The PDK used here is ASAP7 with modified .lib files: the timing, capacitance and power values were changed, while the .lef, .gds and wire RC files are unchanged. All results below are for the modified .lib, and differ from what the original PDK gives.

**config.mk**
```make
export PLATFORM = asap7
export DESIGN_NAME = block_check_scheduler
export DESIGN_NICKNAME = d
export VERILOG_FILES = /design/src/rtl/block_check_scheduler_pkg.sv /design/src/rtl/block_line_buf.sv /design/src/rtl/block_check_scheduler.sv
export SDC_FILE = /design/constraint.sdc
export NUM_CORES = 1
export LEC_CHECK = 0
export CORE_MARGIN = 1.2
export CORE_UTILIZATION = 40
export CORNER = TC
export DETAILED_ROUTE_END_ITERATION = 8
export DONT_BUFFER_PORTS = 1
export HOLD_SLACK_MARGIN = 3.0
export PLACE_DENSITY = 0.64
export SLEW_MARGIN = 25
export SYNTH_ARGS = -nofsm -noshare
export SYNTH_HDL_FRONTEND = slang
export SYNTH_SLANG_ARGS = --single-unit
export TC_NLDM_LIB_FILES = /design/modified/asap7sc7p5t_AO_RVT_TT_nldm_211120.lib /design/modified/asap7sc7p5t_INVBUF_RVT_TT_nldm_220122.lib /design/modified/asap7sc7p5t_OA_RVT_TT_nldm_211120.lib /design/modified/asap7sc7p5t_SIMPLE_RVT_TT_nldm_211120.lib /design/modified/asap7sc7p5t_SEQ_RVT_TT_nldm_220123.lib
```
**constraint.sdc**
```tcl
# times in ps, capacitances in fF
create_clock -name clk -period 830 [get_ports clk]
set_clock_uncertainty 20 [all_clocks]
set_input_delay 207.5 -clock clk [delete_from_list [all_inputs] [get_ports clk]]
set_output_delay 207.5 -clock clk [all_outputs]
set_load 1 [all_outputs]
```
**src/rtl/block_check_scheduler_pkg.sv**
```systemverilog
`default_nettype none
// ============================================================================
// Module   : block_check_scheduler_pkg
// Brief    : Shared types and constants for the keyword-checker scheduler.
// Revision : 1.0 - initial release
// ============================================================================
package block_check_scheduler_pkg;

    // Line-buffer depth used when the instantiating parent does not override it.
    localparam int DEFAULT_MAX_LEN = 64;

    // Idle filler fed to the checker whenever no message char is streaming.
    localparam logic [7:0] CHAR_SPACE = 8'h20;

    typedef enum logic [2:0] {
        IDLE   = 3'd0,
        LOAD   = 3'd1,
        CLEAR  = 3'd2,
        STREAM = 3'd3,
        SETTLE = 3'd4,
        RESP   = 3'd5
    } state_t;

    // Round-robin pick: a lone requester wins outright; on a conflict the
    // requester that was not served last time wins.
    function automatic logic pick_grant(input logic v0, input logic v1,
                                        input logic last_grant);
        if (v0 && v1) begin
            return ~last_grant;
        end
        return v1;
    endfunction

endpackage
`default_nettype wire

```
**src/rtl/block_line_buf.sv**
```systemverilog
`default_nettype none
// ============================================================================
// Module   : block_line_buf
// Brief    : Message line buffer, synchronous write / combinational read.
//            Contents are intentionally not reset.
// Revision : 1.0 - initial release
// ============================================================================
module block_line_buf
    import block_check_scheduler_pkg::*;
#(
    parameter int DEPTH = DEFAULT_MAX_LEN,
    parameter int AW    = $clog2(DEPTH)
) (
    input  logic          clk,
    input  logic          we,
    input  logic [AW-1:0] waddr,
    input  logic [7:0]    wdata,
    input  logic [AW-1:0] raddr,
    output logic [7:0]    rdata
);

    logic [7:0] mem [DEPTH];

    // Store one accepted message byte per handshake.
    always_ff @(posedge clk) begin
        if (we) begin
            mem[waddr] <= wdata;
        end
    end

    assign rdata = mem[raddr];

endmodule
`default_nettype wire

```
**src/rtl/block_check_scheduler.sv**
```systemverilog
`default_nettype none
// ============================================================================
// Module   : block_check_scheduler
// Brief    : Shares one begin/end keyword checker between two byte-stream
//            requesters. A whole message is buffered, the checker is cleared,
//            the message is replayed without bubbles and the sampled verdict
//            is returned over a valid/ready response channel.
// Revision : 1.0 - initial release
// ============================================================================
module block_check_scheduler
    import block_check_scheduler_pkg::*;
#(
    parameter int MAX_LEN = DEFAULT_MAX_LEN,
    parameter int AW      = $clog2(MAX_LEN)
) (
    input  logic          clk,
    input  logic          reset,
    input  logic [7:0]    src0_data,
    input  logic          src0_valid,
    input  logic          src0_last,
    output logic          src0_ready,
    input  logic [7:0]    src1_data,
    input  logic          src1_valid,
    input  logic          src1_last,
    output logic          src1_ready,
    output logic [7:0]    chk_in,
    output logic          chk_rst,
    input  logic          chk_result,
    output logic          rsp_valid,
    input  logic          rsp_ready,
    output logic          rsp_id,
    output logic          rsp_pass,
    output logic          rsp_err,
    output logic [AW:0]   rsp_len,
    output logic          busy
);

    localparam logic [AW:0] LEN_MAX = (AW+1)'(MAX_LEN);
    localparam logic [AW:0] LEN_ONE = (AW+1)'(1);

    state_t      state;
    state_t      state_nxt;
    logic        grant;
    logic        last_grant;
    logic [AW:0] wptr;
    logic [AW:0] rptr;
    logic        ovf;

    logic [7:0]  sel_data;
    logic        sel_valid;
    logic        sel_last;
    logic        load_hs;
    logic        room;
    logic        any_valid;
    logic        buf_we;
    logic [7:0]  buf_rdata;

    // Only the granted requester's byte lane matters while loading.
    assign sel_data  = grant ? src1_data  : src0_data;
    assign sel_valid = grant ? src1_valid : src0_valid;
    assign sel_last  = grant ? src1_last  : src0_last;

    // Ready is a pure function of state/grant, so valid alone marks a handshake.
    assign load_hs   = (state == LOAD) && sel_valid;
    assign room      = (wptr < LEN_MAX);
    assign any_valid = src0_valid || src1_valid;
    assign buf_we    = load_hs && room;

    assign rsp_id  = grant;
    assign rsp_len = wptr;
    assign busy    = (state != IDLE);

    block_line_buf #(
        .DEPTH (MAX_LEN),
        .AW    (AW)
    ) u_line_buf (
        .clk   (clk),
        .we    (buf_we),
        .waddr (wptr[AW-1:0]),
        .wdata (sel_data),
        .raddr (rptr[AW-1:0]),
        .rdata (buf_rdata)
    );

    // State register.
    always_ff @(posedge clk or negedge reset) begin
        if (!reset) begin
            state <= IDLE;
        end else begin
            state <= state_nxt;
        end
    end

    // Next-state decode and per-state outputs toward requesters and checker.
    always_comb begin
        state_nxt  = state;
        src0_ready = 1'b0;
        src1_ready = 1'b0;
        chk_in     = CHAR_SPACE;
        chk_rst    = 1'b0;
        rsp_valid  = 1'b0;
        case (state)
            IDLE: begin
                if (any_valid) begin
                    state_nxt = LOAD;
                end
            end
            LOAD: begin
                src0_ready = ~grant;
                src1_ready = grant;
                if (sel_valid && sel_last) begin
                    // A cancelled final write also counts as an overflow.
                    state_nxt = (ovf || !room) ? RESP : CLEAR;
                end
            end
            CLEAR: begin
                chk_rst   = 1'b1;
                state_nxt = STREAM;
            end
            STREAM: begin
                chk_in = buf_rdata;
                if ((rptr + LEN_ONE) == wptr) begin
                    state_nxt = SETTLE;
                end
            end
            SETTLE: begin
                state_nxt = RESP;
            end
            RESP: begin
                rsp_valid = 1'b1;
                if (rsp_ready) begin
                    state_nxt = IDLE;
                end
            end
            default: begin
                state_nxt = IDLE;
            end
        endcase
    end

    // Grant, buffer pointers, overflow flag and verdict registers.
    always_ff @(posedge clk or negedge reset) begin
        if (!reset) begin
            grant      <= 1'b0;
            last_grant <= 1'b1;
            wptr       <= '0;
            rptr       <= '0;
            ovf        <= 1'b0;
            rsp_pass   <= 1'b0;
            rsp_err    <= 1'b0;
        end else begin
            case (state)
                IDLE: begin
                    if (any_valid) begin
                        grant    <= pick_grant(src0_valid, src1_valid, last_grant);
                        wptr     <= '0;
                        ovf      <= 1'b0;
                        rsp_pass <= 1'b0;
                        rsp_err  <= 1'b0;
                    end
                end
                LOAD: begin
                    if (load_hs) begin
                        if (room) begin
                            wptr <= wptr + LEN_ONE;
                        end else begin
                            ovf <= 1'b1;
                        end
                        if (sel_last && (ovf || !room)) begin
                            rsp_err  <= 1'b1;
                            rsp_pass <= 1'b0;
                        end
                    end
                end
                CLEAR: begin
                    rptr <= '0;
                end
                STREAM: begin
                    rptr <= rptr + LEN_ONE;
                end
                SETTLE: begin
                    // Checker now sees a space after the final char.
                    rsp_pass <= chk_result;
                end
                RESP: begin
                    if (rsp_ready) begin
                        last_grant <= grant;
                    end
                end
                default: begin
                end
            endcase
        end
    end

endmodule
`default_nettype wire

```
**asap7_excerpts/config.mk**
```make
# From asap7/config.mk (excerpt)
# The design's config.mk overrides what is set with ?=.
export DONT_USE_CELLS          = *x1p*_ASAP7* *xp*_ASAP7*
export DONT_USE_CELLS          += SDF* ICG*
export IO_PLACER_H             ?= M4
export IO_PLACER_V             ?= M5
export PLACE_DENSITY ?= 0.60
export MIN_ROUTING_LAYER       ?= M2
export MIN_CLK_ROUTING_LAYER   ?= M4
export MAX_ROUTING_LAYER       ?= M7
```
**asap7_excerpts/tech.lef**
```lef
# From asap7/lef/asap7_tech_1x_201209.lef (excerpt)
LAYER M2
  TYPE ROUTING ;
  DIRECTION HORIZONTAL ;
  WIDTH 0.018 ;
  PITCH 0.045 0.036 ;
END M2
LAYER M3
  TYPE ROUTING ;
  DIRECTION VERTICAL ;
  PITCH 0.036 ;
  WIDTH 0.018 ;
END M3
LAYER M4
  TYPE ROUTING ;
  DIRECTION HORIZONTAL ;
  PITCH 0.048 ;
  WIDTH 0.024 ;
END M4
LAYER M5
  TYPE ROUTING ;
  DIRECTION VERTICAL ;
  PITCH 0.048 ;
  WIDTH 0.024 ;
END M5
LAYER M6
  TYPE ROUTING ;
  DIRECTION HORIZONTAL ;
  PITCH 0.064 ;
  WIDTH 0.032 ;
END M6
LAYER M7
  TYPE ROUTING ;
  DIRECTION VERTICAL ;
  PITCH 0.064 ;
  WIDTH 0.032 ;
  TYPE ROUTING ;
  DIRECTION VERTICAL ;
END M7
# From asap7/lef/asap7sc7p5t_28_R_1x_220121a.lef (excerpt)
SITE asap7sc7p5t
  CLASS CORE ;
  SIZE 0.054 BY 0.270 ;
END asap7sc7p5t
```
**asap7_excerpts/setRC.tcl**
```tcl
# From asap7/setRC.tcl (excerpt)
# Resistance in kohm and capacitance in fF, per um of wire. Final timing uses extracted values instead.
set_layer_rc -layer M2 -resistance 4.62311E-02 -capacitance 1.84542E-01
set_layer_rc -layer M3 -resistance 3.63251E-02 -capacitance 1.53955E-01
set_layer_rc -layer M4 -resistance 2.03083E-02 -capacitance 1.89434E-01
set_layer_rc -layer M5 -resistance 1.93005E-02 -capacitance 1.71593E-01
set_layer_rc -layer M6 -resistance 1.18619E-02 -capacitance 1.76146E-01
set_layer_rc -layer M7 -resistance 1.25311E-02 -capacitance 1.47030E-01
set_wire_rc -signal -resistance 3.23151E-02 -capacitance 1.73323E-01
set_wire_rc -clock -resistance 5.13971E-02 -capacitance 1.44549E-01
```
**asap7_excerpts/modified/cells.lib**
```liberty
/* Modified .lib (not the original ASAP7 values) */
/* Excerpt of the modified library that the flow read. It holds, for a selection of cell families,
   the type with the most total area after synthesis of the first run. It also covers part of the
   worst setup path after synthesis of the first run. Delay tables are given for some arcs of that
   path, cut to the rows and columns near its slews and loads. Where several tables fit an arc's
   edges, the slowest sets its delay; tables that set no delay on this path are left out. The other
   tables are samples, cut to their first index points. Units and nominal conditions, the same in
   each file, are given once. Everything else is left out. */
/* /design/modified/asap7sc7p5t_AO_RVT_TT_nldm_211120.lib (modified) */
library (asap7sc7p5t_AO_RVT_TT_nldm_211120) {
  delay_model : table_lookup;
  capacitive_load_unit (1,ff);
  leakage_power_unit : "1pW";
  time_unit : "1ps";
  voltage_unit : "1V";
  nom_voltage : 0.7;
  lu_table_template (delay_template_7x7_x1) {
    variable_1 : input_net_transition;
    variable_2 : total_output_net_capacitance;
  }
  cell (AO21x1_ASAP7_75t_R) {
    area : 0.08748;
    leakage_power () {
      value : 260.866;
    }
    pin (Y) {
      direction : output;
      function : "(A1 * A2) + (B)";
      timing () {
        related_pin : "A1";
        timing_sense : positive_unate;
        timing_type : combinational;
        cell_rise (delay_template_7x7_x1) {
          index_1 ("5, 10");
          index_2 ("0.72, 1.44");
          values ( \
            "23.5599, 28.1841", \
            "25.1254, 29.7473" \
          );
        }
      }
    }
    pin (A1) {
      direction : input;
      capacitance : 0.739513;
    }
    pin (A2) {
      direction : input;
      capacitance : 0.758127;
    }
    pin (B) {
      direction : input;
      capacitance : 0.75908;
    }
  }
}
/* /design/modified/asap7sc7p5t_INVBUF_RVT_TT_nldm_220122.lib (modified) */
library (asap7sc7p5t_INVBUF_RVT_TT_nldm_211120) {
  lu_table_template (delay_template_7x7_x1) {
    variable_1 : input_net_transition;
    variable_2 : total_output_net_capacitance;
  }
  cell (BUFx2_ASAP7_75t_R) {
    area : 0.0729;
    leakage_power () {
      value : 253.752;
    }
    pin (Y) {
      direction : output;
      function : "A";
      timing () {
        related_pin : "A";
        timing_sense : positive_unate;
        timing_type : combinational;
        cell_fall (delay_template_7x7_x1) {
          index_1 ("20, 40, 80");
          index_2 ("5.76, 11.52");
          values ( \
            "54.4264, 71.0535", \
            "65.7997, 82.3198", \
            "81.7714, 98.4698" \
          );
        }
      }
    }
    pin (A) {
      direction : input;
      capacitance : 0.502222;
    }
  }
  cell (BUFx3_ASAP7_75t_R) {
    area : 0.08748;
    pin (Y) {
      direction : output;
      function : "A";
      timing () {
        related_pin : "A";
        timing_sense : positive_unate;
        timing_type : combinational;
        cell_fall (delay_template_7x7_x1) {
          index_1 ("40, 80, 160");
          index_2 ("2.88, 5.76, 11.52");
          values ( \
            "51.9479, 58.5104, 69.896", \
            "66.8229, 73.7683, 85.5433", \
            "87.3358, 94.8571, 107.087" \
          );
        }
      }
    }
    pin (A) {
      direction : input;
      capacitance : 0.591815;
    }
  }
  cell (INVx1_ASAP7_75t_R) {
    area : 0.04374;
    leakage_power () {
      value : 140.175;
    }
    pin (Y) {
      direction : output;
      function : "!A";
      timing () {
        related_pin : "A";
        timing_sense : negative_unate;
        timing_type : combinational;
        cell_rise (delay_template_7x7_x1) {
          index_1 ("5, 10");
          index_2 ("0.72, 1.44, 2.88");
          values ( \
            "6.97622, 9.93966, 15.7313", \
            "8.78635, 11.7321, 17.486" \
          );
        }
      }
    }
    pin (A) {
      direction : input;
      capacitance : 0.805906;
    }
  }
}
/* /design/modified/asap7sc7p5t_OA_RVT_TT_nldm_211120.lib (modified) */
library (asap7sc7p5t_OA_RVT_TT_nldm_211120) {
  lu_table_template (delay_template_7x7_x1) {
    variable_1 : input_net_transition;
    variable_2 : total_output_net_capacitance;
  }
  power_lut_template (power_template_7x7_x1) {
    variable_1 : input_transition_time;
    variable_2 : total_output_net_capacitance;
  }
  cell (OA211x2_ASAP7_75t_R) {
    area : 0.11664;
    pin (Y) {
      direction : output;
      function : "(A1 * B * C) + (A2 * B * C)";
      timing () {
        related_pin : "C";
        timing_sense : positive_unate;
        timing_type : combinational;
        when : "(A1 * A2 * B)";
        cell_fall (delay_template_7x7_x1) {
          index_1 ("40, 80");
          index_2 ("1.44, 2.88, 5.76");
          values ( \
            "55.7469, 60.3032, 67.5266", \
            "71.7823, 76.4127, 83.649" \
          );
        }
      }
    }
    pin (A1) {
      direction : input;
      capacitance : 0.429521;
    }
    pin (A2) {
      direction : input;
      capacitance : 0.454879;
    }
    pin (B) {
      direction : input;
      capacitance : 0.346555;
    }
    pin (C) {
      direction : input;
      capacitance : 0.35592;
    }
  }
  cell (OA21x2_ASAP7_75t_R) {
    area : 0.10206;
    leakage_power () {
      value : 296.963;
    }
    pin (Y) {
      direction : output;
      function : "(A1 * B) + (A2 * B)";
      timing () {
        related_pin : "A2";
        timing_sense : positive_unate;
        timing_type : combinational;
        cell_fall (delay_template_7x7_x1) {
          index_1 ("10, 20");
          index_2 ("1.44, 2.88, 5.76");
          values ( \
            "28.1263, 32.0066, 38.4196", \
            "31.655, 35.5338, 41.9632" \
          );
        }
      }
      internal_power () {
        related_pin : "B";
        when : "(!A1 * A2)";
        rise_power (power_template_7x7_x1) {
          index_1 ("5, 10, 20");
          index_2 ("1.44, 2.88, 5.76");
          values ( \
            "0.161334, 0.16913, 0.177041", \
            "0.157895, 0.165456, 0.173568", \
            "0.154008, 0.157508, 0.166319" \
          );
        }
      }
    }
    pin (A1) {
      direction : input;
      capacitance : 0.488122;
    }
    pin (A2) {
      direction : input;
      capacitance : 0.514704;
    }
    pin (B) {
      direction : input;
      capacitance : 0.503936;
    }
  }
  cell (OA33x2_ASAP7_75t_R) {
    area : 0.1458;
    pin (Y) {
      direction : output;
      function : "(A1 * B1) + (A1 * B2) + (A1 * B3) + (A2 * B1) + (A2 * B2) + (A2 * B3) + (A3 * B1) + (A3 * B2) + (A3 * B3)";
      timing () {
        related_pin : "A1";
        timing_sense : positive_unate;
        timing_type : combinational;
        when : "(!A2 * !A3 * B1 * B2 * B3)";
        cell_fall (delay_template_7x7_x1) {
          index_1 ("10, 20, 40");
          index_2 ("1.44, 2.88");
          values ( \
            "47.1542, 51.9705", \
            "49.3672, 54.1594", \
            "53.7602, 58.5555" \
          );
        }
      }
    }
    pin (A1) {
      direction : input;
      capacitance : 0.453863;
    }
    pin (A2) {
      direction : input;
      capacitance : 0.42753;
    }
    pin (A3) {
      direction : input;
      capacitance : 0.484388;
    }
    pin (B1) {
      direction : input;
      capacitance : 0.482999;
    }
    pin (B2) {
      direction : input;
      capacitance : 0.46594;
    }
    pin (B3) {
      direction : input;
      capacitance : 0.51486;
    }
  }
}
/* /design/modified/asap7sc7p5t_SIMPLE_RVT_TT_nldm_211120.lib (modified) */
library (asap7sc7p5t_SIMPLE_RVT_TT_nldm_211120) {
  lu_table_template (delay_template_7x7_x1) {
    variable_1 : input_net_transition;
    variable_2 : total_output_net_capacitance;
  }
  power_lut_template (power_template_7x7_x1) {
    variable_1 : input_transition_time;
    variable_2 : total_output_net_capacitance;
  }
  cell (AND2x2_ASAP7_75t_R) {
    area : 0.08748;
    leakage_power () {
      value : 230.67;
    }
    pin (Y) {
      direction : output;
      function : "(A * B)";
      timing () {
        related_pin : "A";
        timing_sense : positive_unate;
        timing_type : combinational;
        cell_rise (delay_template_7x7_x1) {
          index_1 ("5, 10");
          index_2 ("1.44, 2.88");
          values ( \
            "20.9951, 24.8666", \
            "22.3038, 26.1636" \
          );
        }
      }
    }
    pin (A) {
      direction : input;
      capacitance : 0.492993;
    }
    pin (B) {
      direction : input;
      capacitance : 0.536848;
    }
  }
  cell (NAND2x1_ASAP7_75t_R) {
    area : 0.08748;
    leakage_power () {
      value : 140.503;
    }
    pin (Y) {
      direction : output;
      function : "(!A) + (!B)";
      timing () {
        related_pin : "A";
        timing_sense : negative_unate;
        timing_type : combinational;
        cell_rise (delay_template_7x7_x1) {
          index_1 ("5, 10");
          index_2 ("0.72, 1.44");
          values ( \
            "14.4242, 18.5444", \
            "16.8086, 21.0641" \
          );
        }
      }
      internal_power () {
        related_pin : "B";
        rise_power (power_template_7x7_x1) {
          index_1 ("5, 10");
          index_2 ("0.72, 1.44");
          values ( \
            "0.170628, 0.177415", \
            "0.163915, 0.169233" \
          );
        }
      }
    }
    pin (A) {
      direction : input;
      capacitance : 1.19812;
    }
    pin (B) {
      direction : input;
      capacitance : 1.1983;
    }
  }
  cell (NOR2x1_ASAP7_75t_R) {
    area : 0.08748;
    leakage_power () {
      value : 115.709;
    }
    pin (Y) {
      direction : output;
      function : "(!A * !B)";
      timing () {
        related_pin : "A";
        timing_sense : negative_unate;
        timing_type : combinational;
        cell_rise (delay_template_7x7_x1) {
          index_1 ("5, 10, 20");
          index_2 ("0.72, 1.44, 2.88");
          values ( \
            "17.3778, 22.6311, 32.9801", \
            "20.1931, 25.4879, 35.8907", \
            "24.6631, 30.5548, 41.0134" \
          );
        }
      }
    }
    pin (A) {
      direction : input;
      capacitance : 1.02139;
    }
    pin (B) {
      direction : input;
      capacitance : 1.03752;
    }
  }
  cell (OR3x1_ASAP7_75t_R) {
    area : 0.08748;
    leakage_power () {
      value : 191.646;
    }
    pin (Y) {
      direction : output;
      function : "(A) + (B) + (C)";
      timing () {
        related_pin : "C";
        timing_sense : positive_unate;
        timing_type : combinational;
        cell_fall (delay_template_7x7_x1) {
          index_1 ("5, 10, 20, 40");
          index_2 ("0.72, 1.44");
          values ( \
            "34.3915, 38.7889", \
            "35.761, 40.1851", \
            "38.3299, 42.7478", \
            "42.866, 47.3274" \
          );
        }
      }
    }
    pin (A) {
      direction : input;
      capacitance : 0.709811;
    }
    pin (B) {
      direction : input;
      capacitance : 0.663674;
    }
    pin (C) {
      direction : input;
      capacitance : 0.664018;
    }
  }
  cell (TIEHIx1_ASAP7_75t_R) {
    area : 0.04374;
    leakage_power () {
      value : 1.36786;
    }
    pin (H) {
      direction : output;
      function : "1";
    }
  }
  cell (XNOR2x2_ASAP7_75t_R) {
    area : 0.16038;
    leakage_power () {
      value : 340.613;
    }
    pin (Y) {
      direction : output;
      function : "(A * B) + (!A * !B)";
      timing () {
        related_pin : "A";
        timing_sense : positive_unate;
        timing_type : combinational;
        when : "B";
        cell_rise (delay_template_7x7_x1) {
          index_1 ("5, 10");
          index_2 ("1.44, 2.88");
          values ( \
            "28.377, 33.166", \
            "29.8732, 34.6616" \
          );
        }
      }
    }
    pin (A) {
      direction : input;
      capacitance : 1.12828;
    }
    pin (B) {
      direction : input;
      capacitance : 1.0908;
    }
  }
}
/* /design/modified/asap7sc7p5t_SEQ_RVT_TT_nldm_220123.lib (modified) */
library (asap7sc7p5t_SEQ_RVT_TT_nldm_220123) {
  lu_table_template (delay_template_7x7) {
    variable_1 : input_net_transition;
    variable_2 : total_output_net_capacitance;
  }
  power_lut_template (passive_power_template_7x1) {
    variable_1 : input_transition_time;
  }
  cell (DFFASRHQNx1_ASAP7_75t_R) {
    area : 0.37908;
    pin (QN) {
      direction : output;
      function : "IQN";
      timing () {
        related_pin : "CLK";
        timing_sense : non_unate;
        timing_type : rising_edge;
        cell_fall (delay_template_7x7) {
          index_1 ("5, 10, 20");
          index_2 ("1.44, 2.88");
          values ( \
            "91.8501, 106.201", \
            "94.5755, 108.934", \
            "99.8827, 114.244" \
          );
        }
      }
    }
    pin (CLK) {
      direction : input;
      capacitance : 0.416609;
    }
    pin (D) {
      direction : input;
      capacitance : 0.505511;
    }
    pin (RESETN) {
      direction : input;
      capacitance : 0.665811;
    }
    pin (SETN) {
      direction : input;
      capacitance : 0.971505;
    }
    ff (IQN,IQNN) {
      clear : "!SETN";
      clocked_on : "CLK";
      next_state : "!D";
      preset : "!RESETN";
    }
  }
  cell (DFFHQNx1_ASAP7_75t_R) {
    area : 0.2916;
    leakage_power () {
      value : 470.961;
    }
    pin (QN) {
      direction : output;
      function : "IQN";
    }
    pin (CLK) {
      direction : input;
      capacitance : 0.427262;
      internal_power () {
        when : "(!D * !QN)";
        fall_power (passive_power_template_7x1) {
          index_1 ("5, 10");
          values ( \
            "0.585314, 0.581813" \
          );
        }
      }
    }
    pin (D) {
      direction : input;
      capacitance : 0.50294;
    }
    ff (IQN,IQNN) {
      clocked_on : "CLK";
      next_state : "!D";
    }
  }
}
```
# results with the modified .lib
======== Yosys cells after proc, flatten, opt, wreduce, memory -nomap -nowiden ========
Memory sizes are Yosys's and may differ from the RTL's.
Cells that the tools add are included.
operators by class
  $add $sub $neg .......................... 2
  $lt $le $gt $ge ......................... 1
  eq/ne operators ......................... 14
  mux-type cells .......................... 36
  bitwise operators ....................... 2
  reduce and logical (&&, ||, !) cells .... 20
operators by type and width
  cell                 number
  $pmux 7 s2           2
  $mux 7               3
  $mux 1               20
  $reduce_and 4->1     5
  $pmux 3 s6           1
  $mux 8               2
  $mux 3               5
  $add 7x1->7 const B  2
  $ne 2x2->1 const B   6
  $eq 7x7->1           1
  $lt 7x7->1 const B   1
  $eq 3x2->1 const B   2
  $eq 3x3->1 const B   2
  $reduce_bool 3->1    2
  $logic_and 1x1->1    5
  $ne 2x1->1 const B   2
  $pmux 1 s2           2
  $reduce_and 2->1     2
  $reduce_bool 2->1    2
  $eq 3x1->1 const B   1
  $logic_not 3->1      1
  $pmux 1 s3           1
  $logic_or 1x1->1     2
  $not 1->1            2
  $logic_not 1->1      1
word-level totals
  register bits after elaboration ......... 22
  bits in writable memories ............... 512
  bits of input ports ..................... 24
  output and inout port bits .............. 23
  memories kept ........................... 1
memory list
  name            words  bits a word  read ports  clocked after memory_dff  wr ports  RTL line              source
  u_line_buf.mem  64     8            1           0                         1         block_line_buf.sv:22  logic [7:0] mem [DEPTH];

======== Longest topological paths before layout ========
Gate-level depths: netlist of the first run.
  depth after elaboration ................. 7
  mapped depth ............................ 11
  gate-level depth less buffers ........... 7

======== By module ========
From an unflattened synthesis of the first run, not the netlist that was laid out.
unflattened totals
  cell total of the unflattened synthesis .. 2974
  area total of the unflattened synthesis .. 372.096 µm²
by module, submodules not included
  module                 instances  cells an instance  area each (µm²)  seq. area each (µm²)
  block_line_buf         1          2764               345.954          149.299
  block_check_scheduler  1          210                26.142           8.340

======== Worst setup path before layout of the first run ========
No wires, ideal clock.
  path type ............................... register -> output
  from .................................... register rptr[0]
  to ...................................... output chk_in[6]
  arrival time ............................ 505.0 ps
  data required time ...................... 602.5 ps
  slack ................................... 97.5 ps
  stages on the path, launching flop included .. 9
  path buffers ............................ 3
  path through ............................ DFFASRHQNx1 > BUFx3 > BUFx2 > BUFx2 > OA211x2 > OR3x1 > OA211x2 > OA33x2 > OA21x2
between the ends
  cells in the longest elaborated chain, start to end .. 2
ends and longest elaborated chain
  item                      RTL line                      source
  start: declaration        block_check_scheduler.sv:46   logic [AW:0] rptr;
  start signal: assignment  block_check_scheduler.sv:179  rptr <= rptr + LEN_ONE;
  $mem_v2 64x8              -
  $mux 8                    block_check_scheduler.sv:102  case (state)
  end: declaration          block_check_scheduler.sv:26   output logic [7:0] chk_in,
Every way passes these cells.

======== Final worst setup path of the first run ========
  from .................................... register rptr[1]
  to ...................................... output chk_in[7]
The elaborated chain is that of the path after synthesis.

======== Use of the excerpt's cells after synthesis of the first run ========
instances and area
  cell type                      number  area (µm²)
  DFFHQNx1                       512     149.299
  OA21x2                         544     55.521
  NAND2x1                        521     45.577
  AO21x1                         355     31.055
  OA211x2                        181     21.112
  BUFx2                          197     14.361
  INVx1                          225     9.842
  DFFASRHQNx1                    22      8.340
  AND2x2                         88      7.698
  OR3x1                          59      5.161
  BUFx3                          43      3.762
  NOR2x1                         43      3.762
  XNOR2x2                        9       1.443
  OA33x2                         7       1.021
  TIEHIx1                        1       0.044
  types not in the excerpt (27)  185     24.144
  all cells                      2992    382.142

======== Worst setup path after synthesis of the first run, arc by arc ========
No wires, ideal clock.
launch
  path type ............................... register -> output
  clock arrival at the launching flip-flop .. 0.0 ps
arcs
  cell type    pins     edge in and out  slew at the input (ps)  load (fF)  arc delay (ps)
  DFFASRHQNx1  CLK->QN  rise->fall       0.0                     1.90       93.7
  BUFx3        A->Y     fall->fall       49.1                    5.23       60.8
  BUFx2        A->Y     fall->fall       29.8                    6.44       62.0
  BUFx2        A->Y     fall->fall       44.5                    9.62       78.7
  OA211x2      C->Y     fall->fall       62.6                    0.66       62.3
  OR3x1        C->Y     fall->fall       15.3                    0.34       34.8
  OA211x2      B->Y     fall->fall       12.7                    0.45       39.1
  OA33x2       A1->Y    fall->fall       13.7                    0.51       44.9
  OA21x2       A2->Y    fall->fall       15.2                    1.00       28.8
at the end point
  arrival time ............................ 505.0 ps
  data required time ...................... 602.5 ps
  slack ................................... 97.5 ps

# results with the modified .lib
==> impl_results.rst, run 1 <==
.. list-table::
   :header-rows: 1

   * - Metric
     - Value
   * - Clock transition at path regs
     - 31 ps
   * - Kind of start point of the critical path
     - flip-flop
   * - Data arrival, critical path
     - about 720 ps
   * - Power per unit of standard cell area
     - around 6700 mW/mm2
   * - H-tree lvl count
     - 1
   * - Final critical path time including I/O delays and setup
     - 950 ps
   * - Number of buffers added on ports
     - 0
   * - Dpl ws
     - 51.4 ps
   * - First drt pass iteration count
     - 4
   * - Critical path peak fanout
     - 6
   * - Die Height
     - 33.3 um
   * - Sequential fraction of the synthesis area
     - 0.413
   * - Number of distinct standard cells referenced by the synthesized netlist
     - 42
   * - Average size of a mapped cell
     - 0.128 um2
   * - GR Overflow Total
     - 0
   * - Worst EP required
     - about 600 ps
   * - Max Clock Freq
     - 1.05 GHz
   * - Yosys warnings
     - 1
   * - Type of element capturing the critical path
     - output port
   * - Area inside the core boundary
     - ~940 um2
   * - Number of core rows
     - 113
   * - Synth Instances
     - 2992
   * - Final HPWL from detailed placement
     - approximately 6200 um
   * - Growth of design area from synthesis to finish
     - 5.58%
   * - Final Core Density
     - 0.429
   * - Mean number of vias per cell
     - 8.37
   * - Die width
     - 33.3 um
   * - Crit path kind
     - flip-flop to output port
   * - Final layout net count
     - 2951
   * - TritonCTS Buffers
     - 30
   * - Slack of the worst reg-to-reg path
     - 76 ps
   * - Cells on worst reg2reg path
     - 7
   * - Cell area after technology mapping
     - 382 um2
   * - Top Ports
     - 47
   * - Result of the run
     - finished, violations left
   * - Setup Viol. Count Final
     - 8
   * - Count of unresolved DRC violations after routing
     - 0
   * - Number of global-route vias before repair
     - 23200
   * - Remaining number of nets flagged by the antenna check after routing
     - 0
   * - Startpoint of the worst setup timing path
     - rptr[1]
   * - Worst-Margin Slew
     - 227 ps
   * - Global router's overall resource usage
     - 0.0994
   * - Latest clock arrival within the worst-skew pair
     - 186 ps
   * - End point of the critical path
     - chk_in[7]
   * - Failing checks
     - setup timing
   * - Final worst hold slack
     - 11.3 ps
   * - RSZ-0062 raised after global routing
     - yes
   * - Cell area reported after detailed placement
     - approximately 380 um2
   * - Clock tree root buffer cell
     - BUFx8
   * - First-pass GRT wire length
     - 13900 um
   * - CTS sink cnt
     - 534
   * - Post-synthesis sequential element count
     - 534
   * - Worst Setup Slack, final
     - -120 ps
   * - Maximum number of pins on one net before global-route repair
     - 68
   * - Initial cell density of the core
     - 0.406
   * - Worst hold-check path type
     - input port to asynchronous set/reset pin
   * - Design area
     - 403 um2
   * - Routed wirelength normalized by instance count
     - 3.00 um
   * - Share of the cycle needed by the critical path after routing
     - 1.14
   * - Reg-to-Reg End
     - u_line_buf.mem[11][7]
   * - Via count
     - 27100
   * - Maximum clock path buffer count
     - 3
   * - DRT Wirelength
     - around 9700 um
   * - Final count of hold timing violations
     - 0
   * - Ant diodes
     - 0
   * - Filler Cell Count
     - 4436
   * - Number of max-slew violations in the final report
     - 0
   * - LEAKAGE
     - 767 nW
   * - Startpoint of the lowest-slack register-to-register path
     - state[1]
   * - CTS tree
     - built
   * - Placer's final routability congestion estimate
     - roughly 0.58
   * - Area of the die
     - 0.00111 mm2
   * - Count of max-cap constraint violations
     - 0
   * - Max_slew headroom
     - 0.290
   * - IR Drop Worst-Case VDD
     - 2.99 mV
   * - Share of post-route cells with drive strength above 1
     - 0.375
   * - Number of design-rule violations left by the first detailed-router iteration
     - 619
## Yosys cell counts
master | number | share of area
OR2x2 | 7 | 0.0016
BUFx3 | 43 | 0.0098
AOI22x1 | 4 | 0.0015
NAND2x1 | 521 | 0.12
OAI21x1 | 4 | 0.0012
OA22x2 | 1 | 0.00038
XNOR2x2 | 9 | 0.0038
AO32x1 | 5 | 0.0015
BUFx2 | 197 | 0.038
AO21x1 | 355 | 0.081
BUFx5 | 1 | 0.00031
AOI21x1 | 4 | 0.0012
AO22x1 | 17 | 0.0058
BUFx10 | 1 | 0.00053
NAND3x1 | 3 | 0.0013
AOI211x1 | 7 | 0.0032
BUFx4f | 6 | 0.0018
AOI221x1 | 3 | 0.0016
AND2x2 | 88 | 0.020
AND4x1 | 3 | 0.00080
TIEHIx1 | 1 | 0.00011
OA33x2 | 7 | 0.0027
OA211x2 | 181 | 0.055
BUFx6f | 16 | 0.0061
OAI22x1 | 4 | 0.0015
NAND2x2 | 27 | 0.010
BUFx12f | 3 | 0.0021
NOR2x2 | 1 | 0.00038
NOR2x1 | 43 | 0.0098
OR3x1 | 59 | 0.014
DFFHQNx1 | 512 | 0.39
AND5x1 | 1 | 0.00031
AND3x1 | 33 | 0.0076
DFFASRHQNx1 | 22 | 0.022
AO221x1 | 10 | 0.0038
OA21x2 | 544 | 0.15
AND4x2 | 3 | 0.00092
XOR2x2 | 3 | 0.0013
OR4x1 | 12 | 0.0032
INVx1 | 225 | 0.026
AO222x2 | 5 | 0.0023
AO211x2 | 1 | 0.00061
## where the power goes
group | total, W | switching [W] | internal (W)
clock | 0.000457 | 0.000259 | 0.000199
sequential | 0.000965 | 0.0000641 | 0.000901
combinational | 0.00127 | 0.000756 | 0.000512
## metrics by stage
step | TNS (ps) | instances | power, W
2_1_floorplan | 0 | 3013 | 0.00195
3_3_place_gp | 0 | 3126 | 0.00214
3_5_place_dp | 0 | 3130 | 0.00214
4_1_cts | -918 | 3207 | 0.00263
5_1_grt | -1007 | 3234 | 0.00276
6_report | -908 | 3234 | 0.00269
## layer usage
metal  wire length [um]  vias to the layer above  global-route usage
M7                    0                        -                   0
M6                    0                        0                   0
M5                  134                        0              0.0108
M4                  977                      105              0.0187
M3                 4680                     1682               0.201
M2                 3910                    15400               0.251
M1                    -                     9926                   -
## cell usage in the layout, fill, tap and decap left out, drive strengths merged, types with 9 or more instances in the layout
cell type	count
NAND2	548
OA21	544
DFFHQN	512
AO21	355
INV	234
BUF	195
OA211	181
AND2	88
OR3	59
NOR2	44
AND3	33
DFFASRHQN	22
TIEHI	22
AO22	17
OR4	12
AO221	10
XNOR2	9
## worst min-delay path by stage
stage	startpoint	endpoint	slack, ps	cells past startpoint
final	reset	rsp_pass	11	1
after global routing	reset	rsp_pass	4	1
after CTS	rsp_ready	last_grant	4	2
after detailed placement	u_line_buf.mem[50][4]	u_line_buf.mem[50][4]	78	2
after global placement	u_line_buf.mem[48][6]	u_line_buf.mem[48][6]	78	2
after floorplan	rsp_err	rsp_err	76	1
## final cells by class
cell class	instances	area (um2)	area share
clock buffer	47	12.1	0.0299
clock inverter	9	0.816	0.00202
inverter	225	9.91	0.0246
multi-input combinational	1965	193	0.479
sequential	534	158	0.391
tap	283	8.25	0.0205
tie	22	0.962	0.00238
timing repair buffer	148	20.3	0.0504
timing repair inverter	1	0.0583	0.000145
## critical path, cell delays in order, from the launching register on
cell,delay [ps]
DFFASRHQNx1,131
BUFx6f,71
BUFx6f,43
NOR2x2,43
BUFx6f,58
AO222x2,44
AOI211x1,23
OA33x2,60
AO21x1,35
AND2x2,25
## sequential cells by signal, summed over array words and instances (netlist names)
signal	count
ovf	1
rptr	7
rsp_id	1
last_grant	1
rsp_pass	1
state	3
u_line_buf.mem	512
rsp_len	7
rsp_err	1
## kinds of logic after synthesis
family | Yosys count | synth area share
compound gates | 1152 | 0.309
simple gates | 801 | 0.189
flops | 534 | 0.413
buf+inv | 492 | 0.0840
xor+xnor | 12 | 0.00504
other cells | 1 | 0.000114
## timing repair
action                     in CTS  in global routing
pin swaps                       0                 10
gates resized for setup        71                 54
setup endpoints to repair       8                  8
setup buffers                   5                  8
hold endpoints to repair       24                  1
hold buffers                    3                  1
gates cloned                   13                 10
(Power assumes the default switching activity.)
==> run 2, diff against run 1 <==
- clock period: 830 -> 1190 ps (I/O delays scaled with it)
# results with the modified .lib
==> impl_results.rst, run 2 (synthesized netlist as in run 1, its figures left out) <==
.. list-table::
   :header-rows: 1

   * - Metric
     - Value
   * - Maximum clock path buffer count
     - 3
   * - Type of element capturing the critical path
     - output port
   * - Hold-fix buffer count after cts
     - 0
   * - Growth of design area from synthesis to finish
     - 2.28%
   * - Commonest non-fill, non-tap cell in the layout
     - OA21x2
   * - Worst hold-check path type
     - input port to asynchronous set/reset pin
   * - GRT M2 Usage
     - 0.232
   * - First-pass GRT wire length
     - 13500 um
   * - Setup Viol. Count Final
     - 0
   * - Count of max-cap constraint violations
     - 0
   * - Share of the cycle needed by the critical path after routing
     - 0.971
   * - Crit path largest cell delay
     - about 140 ps
   * - CTS sink cnt
     - 534
   * - Final layout net count
     - approximately 2900
   * - DP Cell Count
     - 3087
   * - Number of core rows
     - 113
   * - Max FFs per register
     - between 500 and 600
   * - Number of design-rule violations left by the first detailed-router iteration
     - 622
   * - H-tree lvl count
     - 1
   * - Latest clock arrival within the worst-skew pair
     - 189 ps
   * - RSZ-0062 raised after global routing
     - no
   * - Initial cell density of the core
     - 0.406
   * - Global router's overall resource usage
     - 0.0960
   * - Mean number of vias per cell
     - 8.37
   * - Worst-Margin Slew
     - 245 ps
   * - Maximum number of pins on one net before global-route repair
     - 72
   * - Number of max-slew violations in the final report
     - 0
   * - Via count
     - roughly 26000
   * - Final count of hold timing violations
     - 0
   * - Data arrival, critical path
     - 838 ps
   * - Top Usage Layer GRT
     - M2
   * - IR Drop Worst-Case VDD
     - 2.10 mV
   * - Power, Total
     - 0.00179 W
   * - Critical path peak fanout
     - 58
   * - CTS tree
     - built
   * - Number of standard cells in the final layout excluding fillers
     - 3161
   * - Number of buffers added on ports
     - 0
   * - Final critical path time including I/O delays and setup
     - 1155 ps
   * - Crit path kind
     - flip-flop to output port
   * - Remaining number of nets flagged by the antenna check after routing
     - 0
   * - Count of unresolved DRC violations after routing
     - 0
   * - Total negative setup slack
     - 0 ps
   * - Multi-input gate area in the final layout
     - 192 um2
   * - Power per unit of standard cell area
     - 4580 mW/mm2
   * - Kind of start point of the critical path
     - flip-flop
   * - LEAKAGE
     - 730 nW
   * - Cell-by-cell trace of the critical path
     - BUFx3 -> BUFx6f -> AND2x2 -> AO21x1 -> AO22x1 -> AOI221x1 -> AO221x1 -> AO21x1 -> AND2x2
   * - GR Overflow Total
     - 0
   * - DRT Wirelength
     - 9210 um
   * - Max_slew headroom
     - 0.234
   * - Area of the die
     - 0.00111 mm2
   * - Final HPWL from detailed placement
     - between 5000 and 6000 um
   * - Cell area reported after detailed placement
     - around 380 um2
   * - Grt M3 use
     - 0.199
   * - Final Core Density
     - 0.415
   * - Most frequent cells in the layout
     - 544 x OA21x2, 521 x NAND2x1, 512 x DFFHQNx1
   * - M4 track demand over resource in global routing
     - 0.0233
   * - Share of post-route cells with drive strength above 1
     - 0.353
   * - Clock transition at path regs
     - 34 ps
   * - Critical Path Slowest Stage Cell
     - DFFASRHQNx1
   * - Routed wirelength normalized by instance count
     - 2.91 um
   * - Die width
     - ~33 um
   * - Placer's final routability congestion estimate
     - just under 0.6
   * - Max Clock Freq
     - 0.866 GHz
   * - Register cell area after layout
     - 158 um2
   * - Area inside the core boundary
     - 941 um2
   * - Die Height
     - 33.3 um
   * - Ant diodes
     - 0
   * - Design area
     - 391 um2
   * - Result of the run
     - finished clean
   * - Top Ports
     - 47
   * - Number of global-route vias before repair
     - between 20000 and 25000
   * - TritonCTS Buffers
     - 30
   * - Most flops, register
     - u_line_buf.mem
   * - First drt pass iteration count
     - 7
   * - Clock tree root buffer cell
     - BUFx8
   * - Worst EP required
     - 873 ps
   * - Filler Cell Count
     - approximately 4400
run 2: cell count changes in the layout (fill, tap and decap cells not counted), moves of 3 or more:
cell     delta
BUFx3      -25
BUFx12f    -21
BUFx6f     -16
NOR2x1     +12
NOR2x2     -12
AO22x1      +7
AO22x2      -7
AND2x2      +3
AND2x4      -3
BUFx10      -3
BUFx2       -3
run 2: repair_timing:
item,CTS,global route
setup buffers,3,0
endpoints found under the setup margin,7,0
hold endpoints to repair,0,0
gates resized for setup,2,0
run 2: critical path: cells and delay by family, from the launching register on:
kind,cells,cell delay (ps)
AO/OA/AOI/OAI,5,231
buffers and inverters,2,170
flip-flops,1,143
AND/OR/NAND/NOR,2,77
run 2: path summary, 6_finish.rpt:
path	from	end	slack [ps]	cells after the start
max reg2reg	rsp_id	u_line_buf.mem[8][5]	347	8
min	reset	last_grant	38	0
min reg2reg	u_line_buf.mem[50][5]	u_line_buf.mem[50][5]	78	2
max in group asynchronous	reset	last_grant	1067	0
min in group clk	u_line_buf.mem[50][5]	u_line_buf.mem[50][5]	78	2
max	rptr[0]	chk_in[1]	35	9
run 2: cell type report:
| type | count | share of cell area |
|---|---|---|
| inverters | 225 | 0.0253 |
| tie cells | 22 | 0.00246 |
| repair buffers | 77 | 0.0236 |
| well taps | 283 | 0.0211 |
| multi-input cells | 1965 | 0.492 |
| clock inverters | 11 | 0.00239 |
| clock buffers | 44 | 0.0294 |
| flip-flops and latches | 534 | 0.403 |
run 2: power by group:
group	switching [W]	internal (W)	total (W)	leakage [nW]
Combinational	0.000489	0.000310	0.000799	462
Sequential	0.0000495	0.000628	0.000678	233
Clock	0.000180	0.000133	0.000313	35.2
Total	0.000718	0.00107	0.00179	730
run 2: metal layers:
metal	wire length, um	vias to the layer above	part of all wire
M5	150	0	0.016
M2	3590	15000	0.39
M7	0	-	0
M3	4500	1566	0.49
M1	-	9781	-
M6	0	0	0
M4	972	122	0.11
run 2: per-stage QoR:
| stage | hold slack (ps) | setup WS (ps) |
|---|---|---|
| 3_3_place_gp | 78.2 | 183 |
| 5_1_grt | 25.7 | 13.4 |
| 2_1_floorplan | 75.9 | 367 |
| 4_1_cts | 29.2 | 27.3 |
| 6_report | 37.7 | 34.7 |
| 3_5_place_dp | 78.2 | 182 |
==> run 3, diff against run 2 <==
- CTS_BUF_LIST: unset -> BUFx4_ASAP7_75t_R
# results with the modified .lib
==> impl_results.rst, run 3 (synthesized netlist as in run 1, its figures left out) <==
.. list-table::
   :header-rows: 1

   * - Metric
     - Value
   * - Max FFs per register
     - slightly above 500
   * - Number of core rows
     - around 110
   * - Crit path kind
     - flip-flop to output port
   * - IR Drop Worst-Case VDD
     - about 2.1 mV
   * - Global router's overall resource usage
     - 0.0983
   * - Die Height
     - 33.3 um
   * - Worst-Margin Slew
     - between 200 and 250 ps
   * - Initial cell density of the core
     - 0.406
   * - Count of unresolved DRC violations after routing
     - 0
   * - Gate power share
     - 0.448
   * - Number of design-rule violations left by the first detailed-router iteration
     - 703
   * - Buffer and inverter count on the worst path
     - 3
   * - Sequential cell fraction of total power
     - 0.378
   * - CTS sink cnt
     - 534
   * - Power per unit of standard cell area
     - 4550 mW/mm2
   * - Clock network fraction of design power
     - 0.174
   * - Final count of hold timing violations
     - 0
   * - Share of post-route cells with drive strength above 1
     - 0.370
   * - Switching Power
     - 0.000721 W
   * - Remaining number of nets flagged by the antenna check after routing
     - 0
   * - Top Ports
     - 47
   * - Clock transition at path regs
     - 33 ps
   * - Crit path largest cell delay
     - 131 ps
   * - Critical Path Slowest Stage Cell
     - BUFx3
   * - Critical path peak fanout
     - 32
   * - Crit-path leading delay family
     - buffers and inverters
   * - Growth of design area from synthesis to finish
     - 2.88%
   * - Result of the run
     - finished clean
   * - Maximum number of pins on one net before global-route repair
     - just over 70
   * - Cell-by-cell trace of the critical path
     - BUFx6f -> BUFx4f -> BUFx3 -> NAND2x1 -> OA211x2 -> OR3x1 -> OA21x2 -> AO221x1 -> AO21x1 -> AND2x2
   * - Type of element capturing the critical path
     - output port
   * - Most flops, register
     - u_line_buf.mem
   * - Latest clock arrival within the worst-skew pair
     - 210 ps
   * - Switching share of power
     - 0.403
   * - First-pass GRT wire length
     - 13700 um
   * - Number of max-slew violations in the final report
     - 0
   * - Worst hold-check path type
     - input port to flip-flop
   * - Via count
     - 27000
   * - Setup Viol. Count Final
     - 0
   * - Max_slew headroom
     - 0.225
   * - LEAKAGE
     - 727 nW
   * - CTS tree
     - built
   * - Share of the cycle needed by the critical path after routing
     - 0.970
   * - Mean number of vias per cell
     - around 8.3
   * - Final critical path time including I/O delays and setup
     - about 1200 ps
   * - Final layout net count
     - 2943
   * - TritonCTS Buffers
     - 92
   * - RSZ-0062 raised after global routing
     - no
   * - Placer's final routability congestion estimate
     - 0.581
   * - Worst Setup Slack, final
     - 36.0 ps
   * - Clock tree root buffer cell
     - BUFx4
   * - Number of global-route vias before repair
     - 23600
   * - Die width
     - around 33 um
   * - Count of max-cap constraint violations
     - 0
   * - Kind of start point of the critical path
     - flip-flop
   * - DRT Wirelength
     - around 9300 um
   * - Routed wirelength normalized by instance count
     - between 2 and 3 um
   * - Ant diodes
     - 0
   * - Dpl ws
     - 182 ps
   * - Area of the die
     - 0.00111 mm2
   * - Worst EP required
     - around 870 ps
   * - Most frequent cells in the layout
     - 544 x OA21x2, 521 x NAND2x1, 512 x DFFHQNx1
   * - Filler Cell Count
     - 4501
   * - Data arrival, critical path
     - approximately 840 ps
   * - Number of buffers added on ports
     - 0
   * - Max Clock Freq
     - just under 0.9 GHz
   * - Total negative setup slack
     - 0 ps
   * - Commonest non-fill, non-tap cell in the layout
     - OA21x2
   * - H-tree lvl count
     - 3
   * - Final worst hold slack
     - 73.1 ps
   * - Area inside the core boundary
     - 941 um2
   * - Final HPWL from detailed placement
     - 5870 um
   * - Maximum clock path buffer count
     - 3
   * - GR Overflow Total
     - 0
   * - Internal power contribution
     - 0.00107 W
   * - First drt pass iteration count
     - 4
## run 3: path summary, 6_finish.rpt
path	start	endpoint	slack, ps	cells past startpoint
max in group asynchronous	reset	last_grant	960	1
max	rptr[1]	chk_in[1]	36	10
max reg2reg	rsp_id	u_line_buf.mem[8][5]	349	8
min reg2reg	u_line_buf.mem[50][5]	u_line_buf.mem[50][5]	78	2
min	chk_result	rsp_pass	73	1
min in group asynchronous	reset	state[1]	79	1
## run 3: power groups by stage
| stage | Clock (W) | Combinational [W] | Sequential (W) |
|---|---|---|---|
| after floorplan | 0 | 0.000670 | 0.000688 |
| after global placement | 0 | 0.000775 | 0.000705 |
| after detailed placement | 0 | 0.000781 | 0.000706 |
| after CTS | 0.000312 | 0.000787 | 0.000680 |
| after global routing | 0.000332 | 0.000830 | 0.000680 |
| final | 0.000311 | 0.000802 | 0.000677 |
## run 3: metrics by stage
| step | total power, W | util | cells | instance area (um2) |
|---|---|---|---|---|
| CTS | 0.00178 | 0.415 | 3242 | 391 |
| global route | 0.00184 | 0.418 | 3260 | 393 |
| finish | 0.00179 | 0.418 | 3260 | 393 |
| detailed placement | 0.00149 | 0.400 | 3087 | 376 |
| floorplan | 0.00136 | - | 3013 | 383 |
| global placement | 0.00148 | 0.398 | 3077 | 374 |
## run 3: final cells by class
cell class	instances	area (um2)	area share
Clock buffer	133	13.6	0.0345
Tie cell	22	0.962	0.00245
Inverter	225	9.87	0.0251
Clock inverter	19	0.889	0.00226
Tap cell	283	8.25	0.0210
Timing Repair Buffer	79	9.48	0.0241
Sequential cell	534	158	0.401
Multi-Input combinational cell	1965	192	0.490
## run 3: metal layers
metal / vias up / wire (um) / part of all wire / track usage
M7: - / 0 / 0 / 0
M1: 9944 / - / - / -
M3: 1628 / 4520 / 0.48 / 0.199
M2: 15200 / 3620 / 0.39 / 0.234
M6: 0 / 8 / 0.00086 / 0
M5: 4 / 206 / 0.022 / 0.0167
M4: 203 / 987 / 0.11 / 0.0282
## run 3: worst register-to-register path: cells and delay by family (launching register included)
family	cells	stage delay, ps
AND/OR/NAND/NOR	4	284
flip-flops	1	177
buffers and inverters	2	238
AO/OA/AOI/OAI	2	95
## run 3: timing repair
| item | in CTS | in global routing |
|---|---|---|
| endpoints found under the hold margin | 0 | 22 |
| gates cloned | 0 | 0 |
| setup buffers | 3 | 1 |
| hold buffers | 0 | 1 |
| gates resized for setup | 2 | 1 |
| endpoints found under the setup margin | 8 | 3 |
